## src/rtl/fp_pkg.sv

```systemverilog
// fp_pkg: shared FSM state type and effective-exponent helper for the FP aligner
package fp_pkg;
    typedef enum logic [1:0] {IDLE, SHIFT, DONE} state_t;
    function automatic logic [31:0] eff_exp(input logic [31:0] e);
        return (e == '0) ? 32'd1 : e;
    endfunction
endpackage

```

## src/rtl/fp_align_shift_stage.sv

```systemverilog
// fp_align_shift_stage: one-bit right shift of {sig,G,R,S} folding R into sticky
module fp_align_shift_stage #(
    parameter int W = 27
) (
    input  logic [W-1:0] din,
    output logic [W-1:0] dout
);
    assign dout = {1'b0, din[W-1:2], din[1] | din[0]};
endmodule

```

## src/rtl/fp_aligner.sv

```systemverilog
// fp_aligner: swaps operands by exponent and aligns the smaller significand one bit per cycle
module fp_aligner
    import fp_pkg::*;
#(
    parameter int M = 23,
    parameter int E = 8
) (
    input  logic         clk,
    input  logic         rst_n,
    input  logic         in_valid,
    output logic         in_ready,
    input  logic [E-1:0] a_exp,
    input  logic [E-1:0] b_exp,
    input  logic [M-1:0] a_frac,
    input  logic [M-1:0] b_frac,
    output logic         out_valid,
    input  logic         out_ready,
    output logic [E-1:0] exp_out,
    output logic [M:0]   big_sig,
    output logic [M:0]   small_sig,
    output logic         guard,
    output logic         round,
    output logic         sticky,
    output logic         swapped,
    output logic         special
);
    localparam int CW = $clog2(M + 4);
    state_t        state;
    logic [CW-1:0] cnt;
    logic [M+3:0]  ext, ext_nx;
    logic [31:0]   ea, eb, d, nn;
    logic          a_big, spec;
    logic [M:0]    sa, sb;
    always_comb begin
        ea    = eff_exp(32'(a_exp));
        eb    = eff_exp(32'(b_exp));
        a_big = ea >= eb;
        d     = a_big ? ea - eb : eb - ea;
        spec  = (&a_exp) | (&b_exp);
        nn    = spec ? '0 : (d > 32'(M + 3) ? 32'(M + 3) : d);
        sa    = {|a_exp, a_frac};
        sb    = {|b_exp, b_frac};
    end
    fp_align_shift_stage #(.W(M + 4)) u_stage (.din(ext), .dout(ext_nx));
    assign in_ready  = state == IDLE;
    assign out_valid = state == DONE;
    assign small_sig = ext[M+3:3];
    assign guard     = ext[2];
    assign round     = ext[1];
    assign sticky    = ext[0];
    always_ff @(posedge clk or negedge rst_n) begin
        if (!rst_n) begin
            state   <= IDLE;
            cnt     <= '0;
            ext     <= '0;
            exp_out <= '0;
            big_sig <= '0;
            swapped <= 1'b0;
            special <= 1'b0;
        end else begin
            case (state)
                IDLE: if (in_valid) begin
                    state   <= SHIFT;
                    cnt     <= CW'(nn);
                    exp_out <= a_big ? a_exp : b_exp;
                    big_sig <= a_big ? sa : sb;
                    ext     <= {a_big ? sb : sa, 3'b000};
                    swapped <= !a_big;
                    special <= spec;
                end
                SHIFT: if (cnt != '0) begin
                    ext <= ext_nx;
                    cnt <= cnt - CW'(1);
                end else begin
                    state <= DONE;
                end
                DONE: if (out_ready) state <= IDLE;
                default: state <= IDLE;
            endcase
        end
    end
endmodule

```

## config.mk

```make
export PLATFORM = ihp-sg13g2
export DESIGN_NAME = fp_aligner
export DESIGN_NICKNAME = d
export VERILOG_FILES = /design/src/rtl/fp_pkg.sv /design/src/rtl/fp_align_shift_stage.sv /design/src/rtl/fp_aligner.sv
export SDC_FILE = /design/constraint.sdc
export NUM_CORES = 1
export LEC_CHECK = 0
export ABC_AREA = 1
export BUFFER_PORTS_ARGS = -buffer_cell sg13g2_buf_2
export CORE_MARGIN = 25
export CORE_UTILIZATION = 30
export DETAILED_ROUTE_END_ITERATION = 12
export GPL_TIMING_DRIVEN = 1
export REMOVE_ABC_BUFFERS = 1
export SETUP_SLACK_MARGIN = 0.2
export SKIP_CTS_REPAIR_TIMING = 1
export SKIP_LAST_GASP = 1
export SLEW_MARGIN = 25
export SYNTH_ARGS = -nofsm -noshare
export SYNTH_HDL_FRONTEND = slang
export SYNTH_HIERARCHICAL = 1
export SYNTH_SLANG_ARGS = --single-unit
```

## constraint.sdc

```tcl
create_clock -name clk -period 2.55 [get_ports clk]
set_clock_uncertainty 0.15 [all_clocks]
set_input_delay 0.51 -clock clk [delete_from_list [all_inputs] [get_ports clk]]
set_output_delay 0.51 -clock clk [all_outputs]
set_load 0.005 [all_outputs]
```

==> impl_metrics.py, run 1 <==
metrics = {
    "logic_synthesis": {
        "ys_top_cells_by_count": "inv_1 (119), a21oi_1 (77), dfrbpq_1 (68)",
        "netlist_area_um2": 7850,
        "ys_types": 25,
        "synth_top_area_cell": "dfrbpq_1",
        "synthCells": 625,
        "ys.flop_type": "dfrbpq_1",
        "synth_top_area_frac": 0.424,
        "synthMostInstantiatedCell": "inv_1",
        "synth-seq-area-share": 0.424,
        "ys_top_cells_by_area": "dfrbpq_1 (42%), a21oi_1 (8.9%), inv_1 (8.3%)",
        "yosys_warnings": 4,
        "syn_avg_cell_area_um2": 12.6,
        "ys_ff_latch": 68,
    },
    "timing": {
        "finalCritPeriodShare": 0.867,
        "hold_viol_final": 0,
        "fin_ws_ns": 0.339,
        "min_period_ns": 2.21,
        "rsz0062_at_grt": "no",
        "setup_violations": 0,
        "fanout_violations": 1,
        "drv_slew": 0,
        "relSlewSlack": 0.890,
        "clock.fmax_mhz": 452,
        "tightest_slew_ns": 0.275,
    },
    "cts": {
        "cts_buffers": 17,
        "cts_tree": "done",
        "cts.htree.levels": 4,
        "clkLatencyLatePin_ns": 0.29,
        "cts_sinks": 68,
        "clkSlewWorstSetupHoldPaths_ns": 0.03,
        "cts_root_buffer": "buf_8",
        "ctsLongestPathBuffers": 2,
    },
    "job": {
        "drv_cap": 0,
    },
    "drt": {
        "wl_metal4_um": 343,
        "vias_per_cell": 5.53,
        "wl_um": 19700,
        "route.vias.total": 4328,
        "first_pass_iters": 4,
        "wl_metal3_um": 9230,
        "routedWlPerCell_um": 25.2,
        "drtIter0Drc": 223,
        "ant_nets": 0,
        "drt-metal2-wl_um": 10100,
        "drcViolationCount": 0,
    },
    "setup_path": {
        "worst-r2r-cell-count": 9,
        "cp-endpoint": "big_sig[8]",
        "setup.worst_path.end_class": "flop",
        "r2r_start": "state[0]",
        "r2r_end": "ext[7]",
        "crit_start": "a_exp[6]",
        "path_common_cell": "nand2_2",
        "worstSetupPathType": "primary input to flop",
        "startpoint_type": "primary input",
        "critical-path-slowest-cell": "buf_1",
        "rrSetupSlack_ns": 0.89,
        "cp_max_fo": 8,
        "arrival_ns": 2.22,
        "critical_path.max_stage_delay_ns": 0.18,
        "path_cells": "buf_2, nor2_1, nand2_1, nor2_2, nor2b_2, nand4_1, nand3_1, nand2_2, nand2_2, nand2_2, nand2_2, nand2_2, buf_1, buf_1, buf_1, buf_1, nand2_1, a22oi_1",
        "cp_data_required_time_ns": 2.56,
    },
    "placement": {
        "dpl_worst_slack_ns": 0.0665,
        "dp.cells": 754,
        "dpl_cell_area_um2": 9010,
        "portBuffers": 128,
        "dp_hpwl_um": 16100,
        "gp_congestion": 0.568,
    },
    "power": {
        "p_int_mw": 3.87,
        "p_comb_frac": 0.314,
        "p_total_mw": 5.41,
        "power_switching_mw": 1.54,
        "p_leak_nw": 1040,
        "irDropWorstVdd_uv": 5220,
        "clkPwrFrac": 0.249,
        "power_density_nw_per_um2": 551,
        "p_seq_frac": 0.437,
        "switching_share": 0.285,
    },
    "finish": {
        "utilization": 0.384,
        "fill_cells": 1692,
        "area_growth_syn_to_layout_pct": 25.2,
        "layout-drive-gt1-share": 0.236,
        "diodes": 0,
        "fin_area_um2": 9830,
        "finalNonFillerCells": 783,
        "multi_input_area_um2": 3310,
        "nNetsFinal": 839,
        "seqCellArea_um2": 3330,
    },
    "global_route": {
        "gr-total-overflow": 0,
        "grt_max_degree": 17,
        "antenna_found_initial": 0,
        "grt_pass1_wl_um": 30000,
        "grt_pass1_vias": 4478,
        "grt_use_total": 0.0591,
    },
    "floorplan": {
        "fp.dieArea_um2": 44800,
        "top_level_ports": 129,
        "fp.dieH_um": 212,
        "coreArea_um2": 25600,
        "num_rows": 42,
        "die_w_um": 212,
        "tap_cells": 0,
        "start_util": 0.307,
    },
    "worst_hold_path": {
        "holdCritPathClass": "flop to flop",
    },
    "status": {
        "violations": "fanout limit",
        "outcome": "complete, but fails checks",
    },
}
[power groups by stage]
stage          Clock (mW)  Sequential, mW  Combinational, mW
2_1_floorplan           0            2.34              0.964
3_5_place_dp            0            2.38               1.71
4_1_cts              1.37            2.38               1.73
3_3_place_gp            0            2.37               1.71
6_report             1.35            2.37               1.70
5_1_grt              1.42            2.42               1.94
[cell usage in the layout, fill, tap and decap left out, drive strengths merged]
master  netlist  routed
nand2        68      68
dfrbpq       68      68
a21oi        77      77
nor4          2       2
mux2          1       1
tielo         1       1
nor2         47      47
xnor2         5       5
nor3          3       3
buf          59     205
nor2b         4       4
nand4         3       3
xor2          1       1
o21ai        60      60
a22oi        34      34
nand2b       25      25
inv         131     143
nand3        36      36
[metal layers]
metal	track usage	share of wire	up-vias
Metal3	0.0979	0.47	61
Metal4	0.000293	0.017	0
Metal5	0	0	-
Metal2	0.143	0.51	1932
Metal1	-	-	2335
[cell type report]
| class | instances | area share |
|---|---|---|
| clock buffers | 17 | 0.0763 |
| clock inverters | 12 | 0.00665 |
| inverters | 131 | 0.0755 |
| multi-input cells | 366 | 0.337 |
| flip-flops and latches | 68 | 0.339 |
| tie cells | 1 | 0.000739 |
| repair buffers | 188 | 0.165 |
[critical path, delay by kind of cell]
kind	cells	cell delay (ns)
AND/OR/NAND/NOR	12	0.87
AO/OA/AOI/OAI	1	0.12
buffers and inverters	5	0.72
[worst min-delay path by stage]
stage	from	endpoint	slack, ns	depth (start not counted)
2_1_floorplan	swapped	swapped	0.13	2
3_3_place_gp	exp_out[1]	exp_out[1]	0.13	2
3_5_place_dp	swapped	swapped	0.14	2
4_1_cts	swapped	swapped	0.15	2
5_1_grt	big_sig[4]	big_sig[4]	0.16	2
6_report	swapped	swapped	0.14	2
[stage by stage]
stage          hold WS [ns]  TNS (ns)
3_5_place_dp          0.137         0
6_report              0.140         0
2_1_floorplan         0.127    -14.97
3_3_place_gp          0.134         0
5_1_grt               0.156         0
4_1_cts               0.146         0
[registers in the layout (all words and copies together), names as in the netlist]
| name | flops |
|---|---|
| special | 1 |
| state | 2 |
| cnt | 5 |
| ext | 27 |
| exp_out | 8 |
| swapped | 1 |
| big_sig | 24 |
[cells by family after synthesis]
group	Yosys count	share of synthesized area
buffers and inverters	190	0.153
AND/OR/NAND/NOR	188	0.203
flip-flops	68	0.424
multiplexers	1	0.00231
other	1	0.000925
AO/OA/AOI/OAI	171	0.205
XOR/XNOR	6	0.0111
Power figures use the tool's default switching activity.
==> inputs of run 2 (changes only) <==
Settings changed: SYNTH_HIERARCHICAL 1 to default.
==> run 2 against run 1 <==
  * The flow still finishes with violations (fanout limit)
  * Hold slack better by 0.0029 ns
  * Setup slack better by 0.034 ns
  * Critical path depth is 7 higher
  * Area after synthesis is 3.4% lower
  * Register-to-register slack worse by 0.13 ns
  * Synthesized cell count is 6.7% lower
  * Sequential power is 3% lower
  * Highest routed layer unchanged
==> impl_metrics.py, run 2 <==
metrics = {
    "logic_synthesis": {
        "ys_top_cells_by_area": "dfrbpq_1 (44%), o21ai_1 (8.6%), nand2_1 (8.0%)",
        "synthMostInstantiatedCell": "inv_1",
        "ys_top_cells_by_count": "inv_1 (99), nand2_1 (84), o21ai_1 (72)",
        "synth_top_area_frac": 0.439,
        "synthCells": 583,
        "synth_top_area_cell": "dfrbpq_1",
        "ys_types": 27,
        "ys_ff_latch": 68,
        "synth-seq-area-share": 0.439,
        "netlist_area_um2": 7590,
        "syn_avg_cell_area_um2": 13.0,
        "ys.flop_type": "dfrbpq_1",
        "yosys_warnings": 1,
    },
    "cts": {
        "cts_buffers": 17,
        "clkLatencyLatePin_ns": 0.30,
        "cts_root_buffer": "buf_8",
        "ctsLongestPathBuffers": 2,
        "cts_sinks": 68,
        "cts.htree.levels": 4,
        "cts_tree": "done",
        "clkSlewWorstSetupHoldPaths_ns": 0.03,
    },
    "finish": {
        "finalNonFillerCells": 770,
        "regMostFlops": "ext",
        "layout_commonest_cell": "buf_2",
        "largest_reg_flops": 27,
        "fill_cells": 1613,
        "layout-drive-gt1-share": 0.249,
        "nNetsFinal": 826,
        "area_growth_syn_to_layout_pct": 28.9,
        "diodes": 0,
        "reg_top3": "ext: 27 flops, big_sig: 24 flops, exp_out: 8 flops",
        "mostFrequentLayoutCells": "buf_2 (129), inv_1 (111), nand2_1 (84)",
    },
    "status": {
        "violations": "fanout limit",
        "outcome": "complete, but fails checks",
    },
    "timing": {
        "setup_violations": 0,
        "tightest_slew_ns": 0.249,
        "drv_slew": 0,
        "min_period_ns": 2.18,
        "rsz0062_at_grt": "no",
        "clock.fmax_mhz": 459,
        "hold_viol_final": 0,
        "finalCritPeriodShare": 0.854,
        "relSlewSlack": 0.901,
        "tns_ns": 0,
        "fanout_violations": 1,
        "timing.hold.ws_ns": 0.143,
    },
    "setup_path": {
        "crit_family": "simple AND/OR/NAND/NOR gates",
        "cp_max_fo": 8,
        "critical-path-slowest-cell": "nand2_2",
        "path_common_cell": "nand2_2",
        "arrival_ns": 2.19,
        "crit_buf_inv": 3,
        "startpoint_type": "primary input",
        "setup.worst_path.end_class": "flop",
        "cp_data_required_time_ns": 2.56,
        "critical_path.max_stage_delay_ns": 0.12,
        "worstSetupPathType": "primary input to flop",
    },
    "global_route": {
        "grt_pass1_wl_um": 30600,
        "grt_use_metal2": 0.146,
        "grt_use_total": 0.0613,
        "gr-total-overflow": 0,
        "grt_pass1_vias": 4539,
        "grt_util_metal4": 0.00197,
        "top_usage_layer": "Metal2",
        "metal3_usage": 0.102,
        "grt_max_degree": 17,
        "antenna_found_initial": 0,
    },
    "floorplan": {
        "top_level_ports": 129,
        "fp.dieH_um": 209,
        "start_util": 0.309,
        "coreArea_um2": 24500,
        "num_rows": 41,
        "die_w_um": 209,
        "tap_cells": 0,
        "fp.dieArea_um2": 43700,
    },
    "drt": {
        "route.vias.total": 4205,
        "ant_nets": 0,
        "first_pass_iters": 4,
        "wl_um": 19700,
        "vias_per_cell": 5.46,
        "wl_metal3_um": 8970,
        "drcViolationCount": 0,
        "routedWlPerCell_um": 25.5,
        "wl_metal4_um": 297,
        "drt-metal2-wl_um": 10400,
        "drtIter0Drc": 224,
    },
    "placement": {
        "dp.cells": 740,
        "portBuffers": 128,
        "dp_hpwl_um": 16200,
        "gp_congestion": 0.519,
    },
    "power": {
        "p_leak_nw": 972,
        "irDropWorstVdd_uv": 5540,
        "p_total_mw": 5.25,
        "p_comb_frac": 0.305,
        "power_density_nw_per_um2": 537,
        "power_switching_mw": 1.48,
        "p_int_mw": 3.77,
        "clkPwrFrac": 0.260,
        "switching_share": 0.282,
        "p_seq_frac": 0.436,
    },
    "job": {
        "drv_cap": 0,
    },
    "worst_hold_path": {
        "holdCritPathClass": "flop to flop",
    },
}
run 2: cell types whose count changed in the layout (fill, tap and decap cells not counted), sizes merged, moves of 8 or more:
cell	before	now
inv	143	123
nand2b	25	13
a21o	0	8
a21oi	77	59
nand3	36	20
o21ai	60	72
nand2	68	102
run 2: per-layer routing:
| metal | up-vias | share of wire |
|---|---|---|
| Metal5 | - | 0 |
| Metal4 | 0 | 0.015 |
| Metal3 | 45 | 0.46 |
| Metal2 | 1855 | 0.53 |
| Metal1 | 2305 | - |
run 2: final cells by class:
type,count,area (um2),share of cell area
multi-input cells,374,3390,0.347
flip-flops and latches,68,3330,0.341
repair buffers,188,1610,0.165
clock buffers,17,749,0.0766
inverters,111,626,0.0640
clock inverters,12,65.3,0.00668
run 2: path summary, 6_finish.rpt:
path | startpoint | end | slack, ns | depth (start not counted)
worst min register to register | exp_out[2] | exp_out[2] | 0.14 | 2
worst min-delay path | exp_out[2] | exp_out[2] | 0.14 | 2
min in group asynchronous | rst_n | big_sig[8] | 0.32 | 1
worst max-delay path | b_exp[5] | cnt[2] | 0.37 | 25
max in group asynchronous | rst_n | exp_out[7] | 1.37 | 3
worst max register to register | cnt[0] | ext[22] | 0.76 | 11
run 2: metrics by stage:
| stage | worst slack, ns | utilization | cell area, um2 |
|---|---|---|---|
| final | 0.373 | 0.398 | 9780 |
| after global routing | 0.230 | 0.398 | 9780 |
| after CTS | 0.360 | 0.398 | 9770 |
| after detailed placement | 0.0550 | 0.365 | 8950 |
| after global placement | 0.131 | 0.365 | 8950 |
| after floorplan | -0.810 | - | 7350 |
run 2: tightest hold or removal path, cell delays in order (launching register included):
cell and delay (ns):
dfrbpq_1 0.17, inv_1 0.03, a22oi_1 0.05
run 2: power by group through the flow:
stage	Combinational, mW	Clock [mW]	Sequential, mW
3_3_place_gp	1.61	0	2.29
3_5_place_dp	1.62	0	2.30
5_1_grt	1.83	1.43	2.33
4_1_cts	1.63	1.39	2.29
6_report	1.60	1.36	2.29
2_1_floorplan	0.871	0	2.29
run 2: kinds of logic after synthesis:
| kind of cell | Yosys count | synth area share |
|---|---|---|
| AOI/OAI and AO/OA | 174 | 0.222 |
| xor gates and xnor gates | 6 | 0.0115 |
| buffers and inverters | 141 | 0.114 |
| DFF | 68 | 0.439 |
| muxes | 1 | 0.00239 |
| and+or+nand+nor | 193 | 0.211 |
==> inputs of run 3 (changes only) <==
==> constraint.sdc (replaced) <==
create_clock -name clk -period 2.55 [get_ports clk]
set_clock_uncertainty 0.15 [all_clocks]
set_input_delay 0.255 -clock clk [delete_from_list [all_inputs] [get_ports clk]]
set_output_delay 0.255 -clock clk [all_outputs]
set_load 0.005 [all_outputs]
==> run 3 against run 2 <==
  * Flip-flop and latch count unchanged
  * Via count up 4.2%
  * Power up 1.2%
  * Critical path depth down 5
  * Global-route usage down 0.19 points
  * Clock-buffer cell count unchanged
  * Wire length up 0.67%
  * Cell count up 3.8%
  * Highest routed layer unchanged
  * The flow still finishes with violations (fanout limit)
  * Sequential power about the same
==> impl_metrics.py, run 3 (same netlist as run 2, synthesis figures left out) <==
metrics = {
    "floorplan": {
        "coreArea_um2": 24500,
        "fp.dieH_um": 209,
        "num_rows": 41,
        "start_util": 0.309,
        "fp.dieArea_um2": 43700,
        "die_w_um": 209,
        "top_level_ports": 129,
        "tap_cells": 0,
    },
    "drt": {
        "ant_nets": 0,
        "drtIter0Drc": 145,
        "route.vias.total": 4381,
        "wl_um": 19800,
        "first_pass_iters": 4,
        "vias_per_cell": 5.48,
        "routedWlPerCell_um": 24.8,
        "drcViolationCount": 0,
    },
    "global_route": {
        "antenna_found_initial": 0,
        "grt_pass1_vias": 4376,
        "grt_use_total": 0.0594,
        "gr-total-overflow": 0,
        "grt_max_degree": 17,
        "grt_pass1_wl_um": 29500,
    },
    "status": {
        "violations": "fanout limit",
        "outcome": "complete, but fails checks",
    },
    "setup_path": {
        "r2r_end": "ext[20]",
        "crit_buf_inv": 5,
        "worst-r2r-cell-count": 10,
        "crit_family": "buffers and inverters",
        "startpoint_type": "primary input",
        "critical_path.max_stage_delay_ns": 0.38,
        "cp_max_fo": 8,
        "critical-path-slowest-cell": "dlygate4sd3_1",
        "cp_data_required_time_ns": 2.59,
        "path_cells": "buf_2, nor2_1, nand2_1, nor2_2, nor2_2, nand2_2, nand2_2, nand2_2, nand2_2, nand2_2, nand2_2, nand2_2, nand2_2, nand2_2, buf_1, buf_1, buf_1, nand2_1, a22oi_1, dlygate4sd3_1",
        "rrSetupSlack_ns": 0.73,
        "worstSetupPathType": "primary input to flop",
        "setup.worst_path.end_class": "flop",
        "path_common_cell": "nand2_2",
        "r2r_start": "cnt[0]",
        "arrival_ns": 2.15,
    },
    "power": {
        "p_int_mw": 3.83,
        "p_leak_nw": 954,
        "irDropWorstVdd_uv": 8340,
        "p_total_mw": 5.31,
        "power_density_nw_per_um2": 519,
        "p_seq_frac": 0.432,
        "p_comb_frac": 0.313,
        "clkPwrFrac": 0.255,
        "switching_share": 0.279,
        "power_switching_mw": 1.48,
    },
    "timing": {
        "fanout_violations": 1,
        "hold_viol_final": 0,
        "tightest_slew_ns": 0.336,
        "relSlewSlack": 0.866,
        "min_period_ns": 2.11,
        "clock.fmax_mhz": 473,
        "drv_slew": 0,
        "timing.hold.ws_ns": 0.0149,
        "fin_ws_ns": 0.436,
        "setup_violations": 0,
        "finalCritPeriodShare": 0.829,
        "rsz0062_at_grt": "no",
    },
    "cts": {
        "cts.htree.levels": 4,
        "ctsLongestPathBuffers": 2,
        "cts_root_buffer": "buf_8",
        "clkSlewWorstSetupHoldPaths_ns": 0.03,
        "cts_tree": "done",
        "cts_sinks": 68,
        "cts_buffers": 17,
        "clkLatencyLatePin_ns": 0.30,
    },
    "finish": {
        "layout_commonest_cell": "buf_2",
        "mostFrequentLayoutCells": "buf_2 (130), inv_1 (111), nand2_1 (84)",
        "area_growth_syn_to_layout_pct": 35.1,
        "regMostFlops": "ext",
        "nNetsFinal": 855,
        "diodes": 0,
        "largest_reg_flops": 27,
        "layout-drive-gt1-share": 0.240,
        "reg_top3": "ext: 27 flops, big_sig: 24 flops, exp_out: 8 flops",
    },
    "placement": {
        "portBuffers": 128,
        "dp_hpwl_um": 16000,
        "dpl_worst_slack_ns": 0.294,
        "gp_congestion": 0.518,
    },
    "worst_hold_path": {
        "whs_path_depth": 3,
        "hold_end": "exp_out[5]",
        "holdCritPathClass": "primary input to flop",
        "min_from": "a_exp[5]",
    },
    "job": {
        "drv_cap": 0,
    },
}
run 3: cell count changes in the layout (fill, tap and decap cells not counted), sizes merged:
cell / previous run / this run
buf: 205 / 204
dlygate4sd3: 0 / 30
run 3: worst min-delay path, stage by stage:
cell and delay, ns:
buf_2 0.07, nand2_1 0.04, a22oi_1 0.05
run 3: cell type report:
class,instances,area [um2]
multi-input combinational,374,3390
clock buffer,17,749
clock inverter,12,65.3
timing repair buffer,217,2080
sequential,68,3330
fill,1565,14300
inverter,111,626
run 3: how the worst max path moves through the flow:
stage	slack, ns	cells after the start	startpoint	to
after CTS	0.59	24	a_exp[6]	cnt[0]
after global placement	0.34	21	a_exp[6]	ext[14]
after detailed placement	0.29	24	a_exp[6]	cnt[2]
after global routing	0.26	20	a_exp[6]	big_sig[7]
final	0.44	20	a_exp[6]	big_sig[7]
after floorplan	-0.59	7	state[1]	ext[10]
run 3: per-layer routing:
| metal | global-route usage | share of wire | wire length (um) |
|---|---|---|---|
| Metal2 | 0.138 | 0.52 | 10200 |
| Metal3 | 0.103 | 0.47 | 9280 |
| Metal4 | 0 | 0.014 | 280 |
| Metal5 | 0 | 0 | 0 |
run 3: power by group through the flow:
stage | Sequential (mW) | Clock, mW | Combinational [mW]
5_1_grt | 2.34 | 1.43 | 1.88
4_1_cts | 2.30 | 1.38 | 1.62
2_1_floorplan | 2.29 | 0 | 0.871
3_3_place_gp | 2.29 | 0 | 1.61
6_report | 2.30 | 1.35 | 1.66
3_5_place_dp | 2.31 | 0 | 1.61
run 3: through the flow:
stage / cell area [um2] / TNS, ns / std cells / util
after floorplan: 7350 / -9.30 / 553 / -
after global placement: 8940 / 0 / 740 / 0.364
after detailed placement: 8940 / 0 / 740 / 0.364
after CTS: 9760 / 0 / 769 / 0.397
after global routing: 10200 / 0 / 799 / 0.417
final: 10200 / 0 / 799 / 0.417
